### src/rtl/mux2_burst_arbiter.sv
`timescale 1ns/1ps
// mux2_burst_arbiter
// Round-robin burst arbiter in front of a shared 2:1 data mux. It grants one of
// two requesters for a burst, drives the registered mux select, and feeds the
// selected beats into a one-entry registered output stage.
//
// Ports
//   clk, reset               : single clock, synchronous active-high reset
//   req_valid_n/data_n/last_n: requester n beat (n = 0, 1)
//   req_ready_n              : requester n beat accepted this cycle
//   out_valid/data/last/src  : registered output beat and the port it came from
//   out_ready                : consumer accepts the registered beat
//   sel                      : registered mux select (0 = port 0, 1 = port 1)
//   busy                     : high while a grant is active
//   state_dbg                : current FSM state, for checkers
//
// Handshake: every valid/ready pair transfers exactly one beat on a rising
// clock edge where both are high. A source never withdraws data because ready
// is low, and ready never depends combinationally on the matching valid.
module mux2_burst_arbiter #(
   parameter int DATA_W    = 8,
   parameter int MAX_BURST = 4
) (
   input  logic              clk,
   input  logic              reset,
   input  logic              req_valid_0,
   input  logic [DATA_W-1:0] req_data_0,
   input  logic              req_last_0,
   output logic              req_ready_0,
   input  logic              req_valid_1,
   input  logic [DATA_W-1:0] req_data_1,
   input  logic              req_last_1,
   output logic              req_ready_1,
   output logic              out_valid,
   output logic [DATA_W-1:0] out_data,
   output logic              out_last,
   output logic              out_src,
   input  logic              out_ready,
   output logic              sel,
   output logic              busy,
   output logic [1:0]        state_dbg
);

   localparam int CNT_W = $clog2(MAX_BURST + 1);

   localparam logic [1:0] IDLE   = 2'd0;
   localparam logic [1:0] GRANT0 = 2'd1;
   localparam logic [1:0] GRANT1 = 2'd2;

   logic [1:0]       state;
   logic [1:0]       state_nxt;
   logic             prio;
   logic [CNT_W-1:0] cnt;

   logic              out_free;
   logic              accept_0;
   logic              accept_1;
   logic              accept;
   logic              acc_src;
   logic              acc_last;
   logic [DATA_W-1:0] acc_data;
   logic              burst_full;
   logic              grant_end;

   // The output register can take a beat if it is empty or draining this cycle.
   assign out_free    = !out_valid || out_ready;
   assign req_ready_0 = (state == GRANT0) && out_free;
   assign req_ready_1 = (state == GRANT1) && out_free;

   assign accept_0 = req_valid_0 && req_ready_0;
   assign accept_1 = req_valid_1 && req_ready_1;
   assign accept   = accept_0 || accept_1;

   // Only the granted port can be accepted, so the state picks the source.
   assign acc_src  = (state == GRANT1);
   assign acc_last = acc_src ? req_last_1 : req_last_0;
   assign acc_data = acc_src ? req_data_1 : req_data_0;

   // cnt counts beats already taken in this grant; the beat being accepted now
   // is the last allowed one when cnt has reached MAX_BURST-1.
   assign burst_full = (cnt == CNT_W'(MAX_BURST - 1));
   assign grant_end  = accept && (acc_last || burst_full);

   assign busy      = (state != IDLE);
   assign state_dbg = state;

   always_comb begin
      state_nxt = state;
      case (state)
         IDLE: begin
            if (req_valid_0 && (!req_valid_1 || !prio))
               state_nxt = GRANT0;
            else if (req_valid_1)
               state_nxt = GRANT1;
         end
         GRANT0, GRANT1: begin
            if (grant_end)
               state_nxt = IDLE;
         end
         default: state_nxt = IDLE;
      endcase
   end

   always_ff @(posedge clk) begin
      if (reset) begin
         state     <= IDLE;
         sel       <= 1'b0;
         prio      <= 1'b0;
         cnt       <= '0;
         out_valid <= 1'b0;
         out_data  <= '0;
         out_last  <= 1'b0;
         out_src   <= 1'b0;
      end else begin
         state <= state_nxt;

         // sel follows the new grant on the same edge; it holds through IDLE.
         if (state == IDLE && state_nxt != IDLE)
            sel <= (state_nxt == GRANT1);

         if (grant_end) begin
            cnt  <= '0;
            prio <= !acc_src;
         end else if (accept) begin
            cnt <= cnt + 1'b1;
         end

         // A beat accepted in the same cycle as a drain reloads the register,
         // so out_valid stays high.
         if (accept) begin
            out_valid <= 1'b1;
            out_data  <= acc_data;
            out_last  <= acc_last;
            out_src   <= acc_src;
         end else if (out_valid && out_ready) begin
            out_valid <= 1'b0;
         end
      end
   end

endmodule

### config.mk
export PLATFORM = ihp-sg13g2
export DESIGN_NAME = mux2_burst_arbiter
export DESIGN_NICKNAME = d
export VERILOG_FILES = /design/src/rtl/mux2_burst_arbiter.sv
export SDC_FILE = /design/constraint.sdc
export NUM_CORES = 1
export LEC_CHECK = 0
export BUFFER_PORTS_ARGS = -buffer_cell sg13g2_buf_2
export CAP_MARGIN = 0
export CORE_AREA = 25 25 88 91
export DETAILED_ROUTE_END_ITERATION = 8
export DIE_AREA = 0 0 113 116
export GPL_TIMING_DRIVEN = 0
export PLACE_DENSITY = 0.75
export SETUP_SLACK_MARGIN = 0.5
export SYNTH_ARGS = -nofsm -noshare
export SYNTH_HDL_FRONTEND = slang
export SYNTH_SLANG_ARGS = --single-unit
### constraint.sdc
create_clock -name clk -period 2.6 [get_ports clk]
set_input_delay 0.52 -clock clk [delete_from_list [all_inputs] [get_ports clk]]
set_output_delay 0.52 -clock clk [all_outputs]
set_load 0.05 [all_outputs]
==> impl_metrics.yaml, run 1 <==
layout:
  fillCellCount: 250
  layout-drive-gt1-share_pct: 30.3
  final_cells: 178
  seq_area_um2: 882
  multiInputGateArea_um2: 818
  syn_to_final_growth_pct: 31.6
  design_area_um2: 2370
  final_core_util_pct: 59.1
  nets: 201
  diodes: 0
grt:
  grt_pass1_wl_um: 6150
  busiest_layer: "Metal2"
  metal3_usage_pct: 5.68
  antenna_found_initial: 0
  globalRoutemetal4Util_pct: 0.0703
  grt.overflow.total: 0
  grt_max_degree: 9
  grt_pass1_vias: 944
  use_metal2_pct: 12.8
  track_usage_pct: 4.45
cts:
  cts.repair.resized: 0
  clkLatencyLatePin_ns: 0.20
  clock-root-buffer: "buf_2"
  hold_buffers: 0
  path_clk_slew_ns: 0.06
  htree_num_levels: 2
  cts.sinks: 18
  cts_max_path_buffers: 2
  cts_tree: "built"
  cts_setup_buffers: 0
  numCtsBuffers: 5
sta:
  worst_slew_pin_slew_ns: 0.235
  timing.final.crit_share_pct: 62.9
  fmax_mhz: 612
  grt_setup_unrepaired: "no"
  fin_tns_setup_ns: 0
  final_hold_viol_count: 0
  finalCriticalPeriod_ns: 1.63
  setup_viol: 0
  drv_fanout: 0
  finClkSkew_ns: 0.00515
  relSlewSlack_pct: 90.6
  slew_viol_final: 0
min_path:
  hold_path_startpoint: "out_src$_SDFFE_PP0P_"
  worstHoldPathType: "register to register"
  hold_path_depth: 2
power:
  p_int_mw: 0.530
  p_total_mw: 0.729
  switching_share_pct: 27.3
  power.switching_mw: 0.199
  power_density_nw_per_um2: 308
  power_frac_seq_pct: 58.4
  clkPwrFrac_pct: 14.5
  ir_worst_vdd_v: 0.00191
  power_leakage_nw: 109
  p_comb_share_pct: 27.2
placed_design:
  portBuffers: 39
  gp_congestion: 0.522
  dp_cells: 171
  dp_hpwl_um: 3350
  dpl-instance-area_um2: 2320
yosys:
  avgSynthCellArea_um2: 16.4
  syn_inst: 110
  synth_ff_type: "dfrbpq_1"
  synth_area_um2: 1800
  synth.yosys.seq_area_share_pct: 48.9
  yosysWarnings: 1
  synth_area_leaders: "dfrbpq_1 49%, mux2_1 9.1%, nor2_1 8.5%"
  synth_area_leader_cell: "dfrbpq_1"
  synth_top_area_share_pct: 48.9
  ys_ff_latch: 18
  netlist_top_cells_count: "21 x nor2_1, 18 x dfrbpq_1, 11 x nor3_1"
  ys_types: 26
  synth_most_common_cell: "nor2_1"
route:
  drtPass1Iterations: 3
  drtIter0Drc: 66
  wire_per_inst_um: 22.8
  drcViolationCount: 0
  ant_nets: 0
  num_vias: 898
  via_per_inst: 5.04
  routed_wl_um: 4050
setup_path:
  crit_path_start_kind: "register"
  cp.arrival_ns: 1.11
  worstSetupPathType: "register to output port"
  path_max_fanout: 8
  reg2reg_depth: 6
  end_kind: "output port"
  crit_required_ns: 2.08
  worstSetupStartpoint: "state_dbg[0]$_SDFF_PP0_"
  r2r_start: "state_dbg[1]$_SDFF_PP0_"
floorplan:
  core.rowCount: 17
  start_util_pct: 44.9
  io-pin-count: 40
  die_area_um2: 13100
  die_h_um: 116
  die_x_um: 113
  tap_cells: 0
  core_area_um2: 4010
flow_run:
  cap_violations: 0
run_status:
  status: "finished clean"
## cells in the final DEF (no fill, tap or decap)
master,instances
buf_2,45
nor2_1,21
dfrbpq_1,18
tiehi,18
nor3_1,11
mux2_1,9
inv_1,8
buf_1,7
a21oi_1,7
nor2b_1,5
o21ai_1,5
nand3b_1,4
nand2_1,4
nand3_1,3
a21oi_2,2
nor2b_2,1
nand2b_2,1
nor2_2,1
buf_8,1
a21o_2,1
buf_4,1
mux2_2,1
and2_1,1
nand2b_1,1
or3_1,1
or2_1,1
## sequential cells by signal, summed over array words and instances (netlist names)
| register | count |
|---|---|
| cnt | 3 |
| out_data | 8 |
| out_last | 1 |
| out_src | 1 |
| out_valid | 1 |
| prio | 1 |
| sel | 1 |
| state_dbg | 2 |
## critical path, stage by stage, from the launching register on
cell	delay, ns
dfrbpq_1	0.22
nand2b_2	0.15
buf_2	0.11
buf_1	0.19
nor2_2	0.09
buf_2	0.16
## final cells by class
type	count	area share [%]
clock buffer	5	1.91
multi-input combinational	80	34.5
sequential	18	37.2
inverter	6	1.38
tie	18	5.51
timing repair buffer	44	16.4
buffer	5	2.60
clock inverter	2	0.459
## layer usage
metal | wire length [µm] | vias up
Metal5 | 0 | -
Metal4 | 70 | 0
Metal3 | 1460 | 13
Metal2 | 2520 | 388
Metal1 | - | 497
## stage by stage
step	hold WS [ns]	worst slack, ns
3_5_place_dp	0.279	1.13
3_3_place_gp	0.272	1.14
4_1_cts	0.297	0.935
2_1_floorplan	0.270	0.995
5_1_grt	0.323	0.820
6_report	0.289	0.965
## kinds of logic (layout without fill, tap and decap cells)
group / after synthesis / after routing / synth area share [%]
simple gates: 55 / 55 / 26.8
compound gates: 15 / 15 / 8.46
flops: 18 / 18 / 48.9
buf+inv: 11 / 62 / 5.24
other cells: 1 / 18 / 0.403
mux: 10 / 10 / 10.2
## worst paths after layout
check,to,slack [ns]
worst max-delay path,req_ready_1,0.97
worst min-delay path,out_src$_SDFFE_PP0P_,0.29
worst max register to register,out_data[3]$_SDFFE_PP0P_,1.47
worst min register to register,out_src$_SDFFE_PP0P_,0.29
## power groups by stage
stage	combinational (mW)	clock, mW	sequential (mW)
2_1_floorplan	0.0946	0	0.476
3_3_place_gp	0.194	0	0.431
3_5_place_dp	0.200	0	0.432
4_1_cts	0.201	0.108	0.426
5_1_grt	0.215	0.123	0.427
6_report	0.198	0.105	0.426
(Power assumes the default switching activity.)
==> run 2, diff against run 1 <==
clock period = 1.63 ns   (was 2.6 ns; I/O delays follow)
==> run 2 against run 1 <==
Net effect: utilization grew 2.4 points; total power grew 64%; first-iteration DRC count shrank 17%; critical endpoint is now busy; largest cell class unchanged.
==> impl_metrics.yaml, run 2 (synthesized netlist as in run 1, its figures left out) <==
layout:
  top_register: "out_data"
  largest_reg_flops: 8
  syn_to_final_growth_pct: 37.1
  layout_commonest_cell: "buf_2"
  seq_area_um2: 887
  diodes: 0
  multiInputGateArea_um2: 826
  mostFrequentLayoutCells: "46 x buf_2, 21 x nor2_1, 18 x tiehi, 15 x dfrbpq_1, 11 x buf_1"
  final_cells: 185
  layout-drive-gt1-share_pct: 33.0
  design_area_um2: 2470
  fillCellCount: 234
  nets: 207
placed_design:
  dp_hpwl_um: 3290
  dp_cells: 171
  portBuffers: 39
  gp_congestion: 0.496
  dpl-instance-area_um2: 2330
setup_path:
  crit_required_ns: 1.30
  worstSetupPathType: "register to output port"
  end_kind: "output port"
  crit_path_start_kind: "register"
  cp.arrival_ns: 0.80
  reg2reg_to: "prio$_SDFFE_PP0P_"
  reg2reg_depth: 5
  path_max_fanout: 6
  r2r_start: "state_dbg[1]$_SDFF_PP0_"
  ff2ff_setup_slack_ns: 0.60
route:
  via_per_inst: 4.86
  drtPass1Iterations: 4
  wire_per_inst_um: 22.6
  drtIter0Drc: 55
  routed_wl_um: 4180
  num_vias: 900
  ant_nets: 0
  drcViolationCount: 0
cts:
  path_clk_slew_ns: 0.06
  htree_num_levels: 2
  hold_buffers: 0
  clkLatencyLatePin_ns: 0.19
  cts_max_path_buffers: 2
  cts_tree: "built"
  clock-root-buffer: "buf_2"
  numCtsBuffers: 5
  cts.sinks: 18
flow_run:
  cap_violations: 0
power:
  switching_share_pct: 27.1
  power.switching_mw: 0.325
  power_density_nw_per_um2: 485
  p_int_mw: 0.873
  p_comb_share_pct: 28.5
  clkPwrFrac_pct: 14.5
  power_leakage_nw: 107
  power_frac_seq_pct: 56.9
  p_total_mw: 1.20
  ir_worst_vdd_v: 0.00202
min_path:
  hold_path_startpoint: "out_src$_SDFFE_PP0P_"
  hold_path_depth: 2
  worstHoldPathType: "register to register"
  worstHoldEndpoint: "out_src$_SDFFE_PP0P_"
sta:
  fmax_mhz: 891
  grt_setup_unrepaired: "yes"
  worst_slew_pin_slew_ns: 0.152
  relSlewSlack_pct: 93.9
  drv_fanout: 0
  fin_tns_setup_ns: 0
  finClkSkew_ns: 0.00782
  slew_viol_final: 0
  finalCriticalPeriod_ns: 1.12
  setup_viol: 0
  timing.final.crit_share_pct: 68.9
  final_hold_viol_count: 0
grt:
  track_usage_pct: 4.47
  grt_pass1_vias: 907
  antenna_found_initial: 0
  grt_pass1_wl_um: 6210
  grt_max_degree: 9
  grt.overflow.total: 0
floorplan:
  io-pin-count: 40
  die_x_um: 113
  core_area_um2: 4010
  core.rowCount: 17
  tap_cells: 0
  die_area_um2: 13100
  die_h_um: 116
  start_util_pct: 44.9
run_status:
  status: "finished clean"
## run 2: how the worst max path moves through the flow
stage	to	startpoint	cells after the start
floorplan	req_ready_1	state_dbg[0]$_SDFF_PP0_	3
global placement	prio$_SDFFE_PP0P_	req_valid_0	5
detailed placement	out_data[5]$_SDFFE_PP0P_	req_valid_0	7
CTS	req_ready_1	state_dbg[0]$_SDFF_PP0_	4
global route	busy	state_dbg[0]$_SDFF_PP0_	4
finish	busy	state_dbg[0]$_SDFF_PP0_	4
## run 2: layout make-up
| class | instances | area share, % |
|---|---|---|
| clock buffer | 6 | 2.13 |
| buffer | 5 | 2.50 |
| multi-input combinational | 80 | 33.4 |
| clock inverter | 2 | 0.441 |
| tie | 18 | 5.29 |
| inverter | 6 | 1.32 |
| sequential | 18 | 35.9 |
| timing repair buffer | 50 | 19.0 |
## run 2: routing by layer
layer	wire, µm	global-route usage, %	vias up	part of all wire [%]
Metal5	0	0	-	0
Metal4	143	0.316	0	3.4
Metal3	1340	5.10	16	32
Metal2	2700	13.4	375	65
Metal1	-	-	509	-
## run 2: repair_timing
item                       CTS  global route
pin swaps                    0             2
resized for setup            4             4
cloned                       0             0
setup endpoints to repair    2             8
setup buffers                3             3
## run 2: power by group through the flow
stage               logic, mW  clock network [mW]  registers [mW]
floorplan               0.153                   0           0.761
global placement        0.310                   0           0.690
detailed placement      0.320                   0           0.692
CTS                     0.332               0.180           0.681
global route            0.368               0.200           0.685
finish                  0.342               0.174           0.682
## run 2: critical path, cell delays in order, from the launching register on
cell,delay [ns]
dfrbpq_2,0.22
buf_1,0.09
nor2_1,0.11
inv_1,0.05
buf_2,0.14
## run 2: metrics by stage
stage / util (%) / worst slack (ns) / hold slack, ns
final: 61.6 / 0.507 / 0.289
after global routing: 61.6 / 0.438 / 0.314
after floorplan: - / 0.549 / 0.270
after global placement: 57.1 / 0.527 / 0.272
after detailed placement: 58.0 / 0.365 / 0.276
after CTS: 60.6 / 0.502 / 0.293
==> run 3, diff against run 2 <==
ABC_AREA = 1   (was default)
PLACE_DENSITY = 0.73   (was 0.75)
clock period = 1.1 ns   (was 1.63 ns; I/O delays follow)
==> run 3 against run 2 <==
Net effect: the run now ends with setup timing unresolved; worst setup slack got worse by 0.64 ns; first-iteration DRC count increased to 3.1 times the previous value; clock skew increased by 0.0033 ns; routed wire length increased by 68%; clock power increased by 77%; synthesized cell count decreased by 0.91%; synthesized area decreased by 3.8%; clock-buffer cell count unchanged; die area unchanged; final area increased by 32%; cell count increased by 25%; via count increased by 49%.
==> impl_metrics.yaml, run 3 <==
route:
  routed_wl_um: 7020
  drtPass1Iterations: 4
  num_vias: 1345
  wire_per_inst_um: 30.4
  via_per_inst: 5.82
  drcViolationCount: 0
  ant_nets: 0
  drtIter0Drc: 171
power:
  power.switching_mw: 0.580
  p_comb_share_pct: 34.9
  switching_share_pct: 28.8
  p_total_mw: 2.01
  ir_worst_vdd_v: 0.00548
  clkPwrFrac_pct: 15.3
  p_int_mw: 1.43
  power_density_nw_per_um2: 616
  power_frac_seq_pct: 49.8
  power_leakage_nw: 87.8
layout:
  layout-drive-gt1-share_pct: 47.2
  diodes: 0
  fillCellCount: 130
  final_cells: 231
  largest_reg_flops: 8
  top_register: "out_data"
  syn_to_final_growth_pct: 88.7
  layout_commonest_cell: "buf_1"
  mostFrequentLayoutCells: "39 x buf_1, 38 x buf_2, 27 x buf_8, 18 x tiehi, 16 x a21oi_1"
  seq_area_um2: 905
  nets: 253
  multiInputGateArea_um2: 789
yosys:
  syn_inst: 109
  synth_most_common_cell: "a21oi_1"
  synth_area_leaders: "dfrbpq_1 51%, a21oi_1 13%, o21ai_1 4.7%"
  synth_area_um2: 1730
  ys_types: 23
  avgSynthCellArea_um2: 15.9
  synth_ff_type: "dfrbpq_1"
  yosysWarnings: 1
  synth_top_area_share_pct: 50.9
  netlist_top_cells_count: "24 x a21oi_1, 18 x dfrbpq_1, 10 x nand2_1"
  ys_ff_latch: 18
  synth.yosys.seq_area_share_pct: 50.9
  synth_area_leader_cell: "dfrbpq_1"
placed_design:
  gp_congestion: 0.554
  dp_worst_setup_slack_ns: -0.121
  dp_cells: 170
  dp_hpwl_um: 3310
  portBuffers: 39
cts:
  clkLatencyLatePin_ns: 0.22
  cts_tree: "built"
  numCtsBuffers: 5
  cts_max_path_buffers: 2
  htree_num_levels: 2
  cts.sinks: 18
  clock-root-buffer: "buf_2"
  path_clk_slew_ns: 0.07
grt:
  grt.overflow.total: 0
  grt_max_degree: 9
  antenna_found_initial: 0
  grt_pass1_wl_um: 8740
  grt_pass1_vias: 1176
  track_usage_pct: 6.43
floorplan:
  tap_cells: 0
  die_x_um: 113
  core_area_um2: 4010
  core.rowCount: 17
  start_util_pct: 43.2
  die_area_um2: 13100
  die_h_um: 116
  io-pin-count: 40
sta:
  grt_setup_unrepaired: "yes"
  final_hold_viol_count: 0
  setup_slack_ns: -0.133
  relSlewSlack_pct: 91.3
  setup_viol: 18
  timing.final.crit_share_pct: 112
  fmax_mhz: 811
  finalCriticalPeriod_ns: 1.23
  finClkSkew_ns: 0.0111
  slew_viol_final: 0
  whs_ns: 0.151
  worst_slew_pin_slew_ns: 0.219
  fin_tns_setup_ns: -1.09
  drv_fanout: 0
setup_path:
  reg2reg_depth: 12
  cp.arrival_ns: 1.33
  cp_cell_sequence: "inv_4 > nand2_2 > buf_2 > buf_2 > buf_2 > buf_2 > nand2_2 > nand3_1 > buf_1 > buf_2 > a21oi_2 > nor2_1"
  worstSetupPathType: "register to register"
  crit_path_start_kind: "register"
  end_kind: "register"
  crit_path_max_incr_delay_ns: 0.22
  cpMostUsedCell: "buf_2"
  crit_required_ns: 1.20
  path_max_fanout: 3
  slowest_stage: "dfrbpq_2"
min_path:
  hold_path_depth: 2
  worstHoldPathType: "primary input to register"
flow_run:
  cap_violations: 0
run_status:
  status: "complete, but fails checks"
  violations: "setup timing"
-- run 3: layout make-up --
type                            count  share of cell area, %
Multi-Input combinational cell     78                   24.1
Tie cell                           18                   4.00
Clock buffer                        6                   1.61
Inverter                            8                   1.94
Clock inverter                      2                  0.333
Timing Repair Buffer               97                   37.7
Buffer                              4                   2.61
Sequential cell                    18                   27.7
-- run 3: timing repair --
item                                    4_1_cts  5_1_grt
pin swaps                                    14        4
hold buffers                                  0        0
endpoints found under the setup margin       35       35
resized for setup                            75       14
setup buffers                                45        8
-- run 3: through the flow --
stage	utilization, %	area, µm²
finish	81.5	3270
global route	81.5	3270
CTS	78.4	3140
detailed placement	56.8	2280
global placement	55.9	2240
floorplan	-	1890
-- run 3: path summary, 6_finish.rpt --
kind                           start                endpoint  slack [ns]
max          state_dbg[0]$_SDFF_PP0_       prio$_SDFFE_PP0P_       -0.13
min                            reset  out_valid$_SDFFE_PP0P_        0.15
min reg2reg      cnt[2]$_SDFFE_PP0P_     cnt[2]$_SDFFE_PP0P_        0.31
max reg2reg  state_dbg[0]$_SDFF_PP0_       prio$_SDFFE_PP0P_       -0.13
-- run 3: power groups by stage --
stage / logic, mW / registers (mW) / clock network [mW]
after floorplan: 0.169 / 1.08 / 0
after global placement: 0.359 / 1.00 / 0
after detailed placement: 0.370 / 1.00 / 0
after CTS: 0.615 / 0.999 / 0.275
after global routing: 0.739 / 1.00 / 0.338
final: 0.703 / 1.00 / 0.308
-- run 3: critical path, delay by kind of cell (launching register included) --
kind,cells,cell delay (ns)
simple gates,4,0.29
buf+inv,7,0.54
flops,1,0.22
compound gates,1,0.06
-- run 3: cell families after synthesis --
group / Yosys count / synth area share (%)
AO/OA/AOI/OAI: 34 / 18.1
XOR/XNOR: 1 / 0.838
buffers and inverters: 12 / 7.02
flip-flops: 18 / 50.9
other: 1 / 0.419
AND/OR/NAND/NOR: 43 / 22.7
-- run 3: per-layer routing --
metal	global-route usage, %	vias to the layer above	wire (µm)
Metal2	17.7	625	3920
Metal1	-	604	-
Metal5	0	-	12
Metal3	7.87	114	2320
Metal4	1.34	2	770
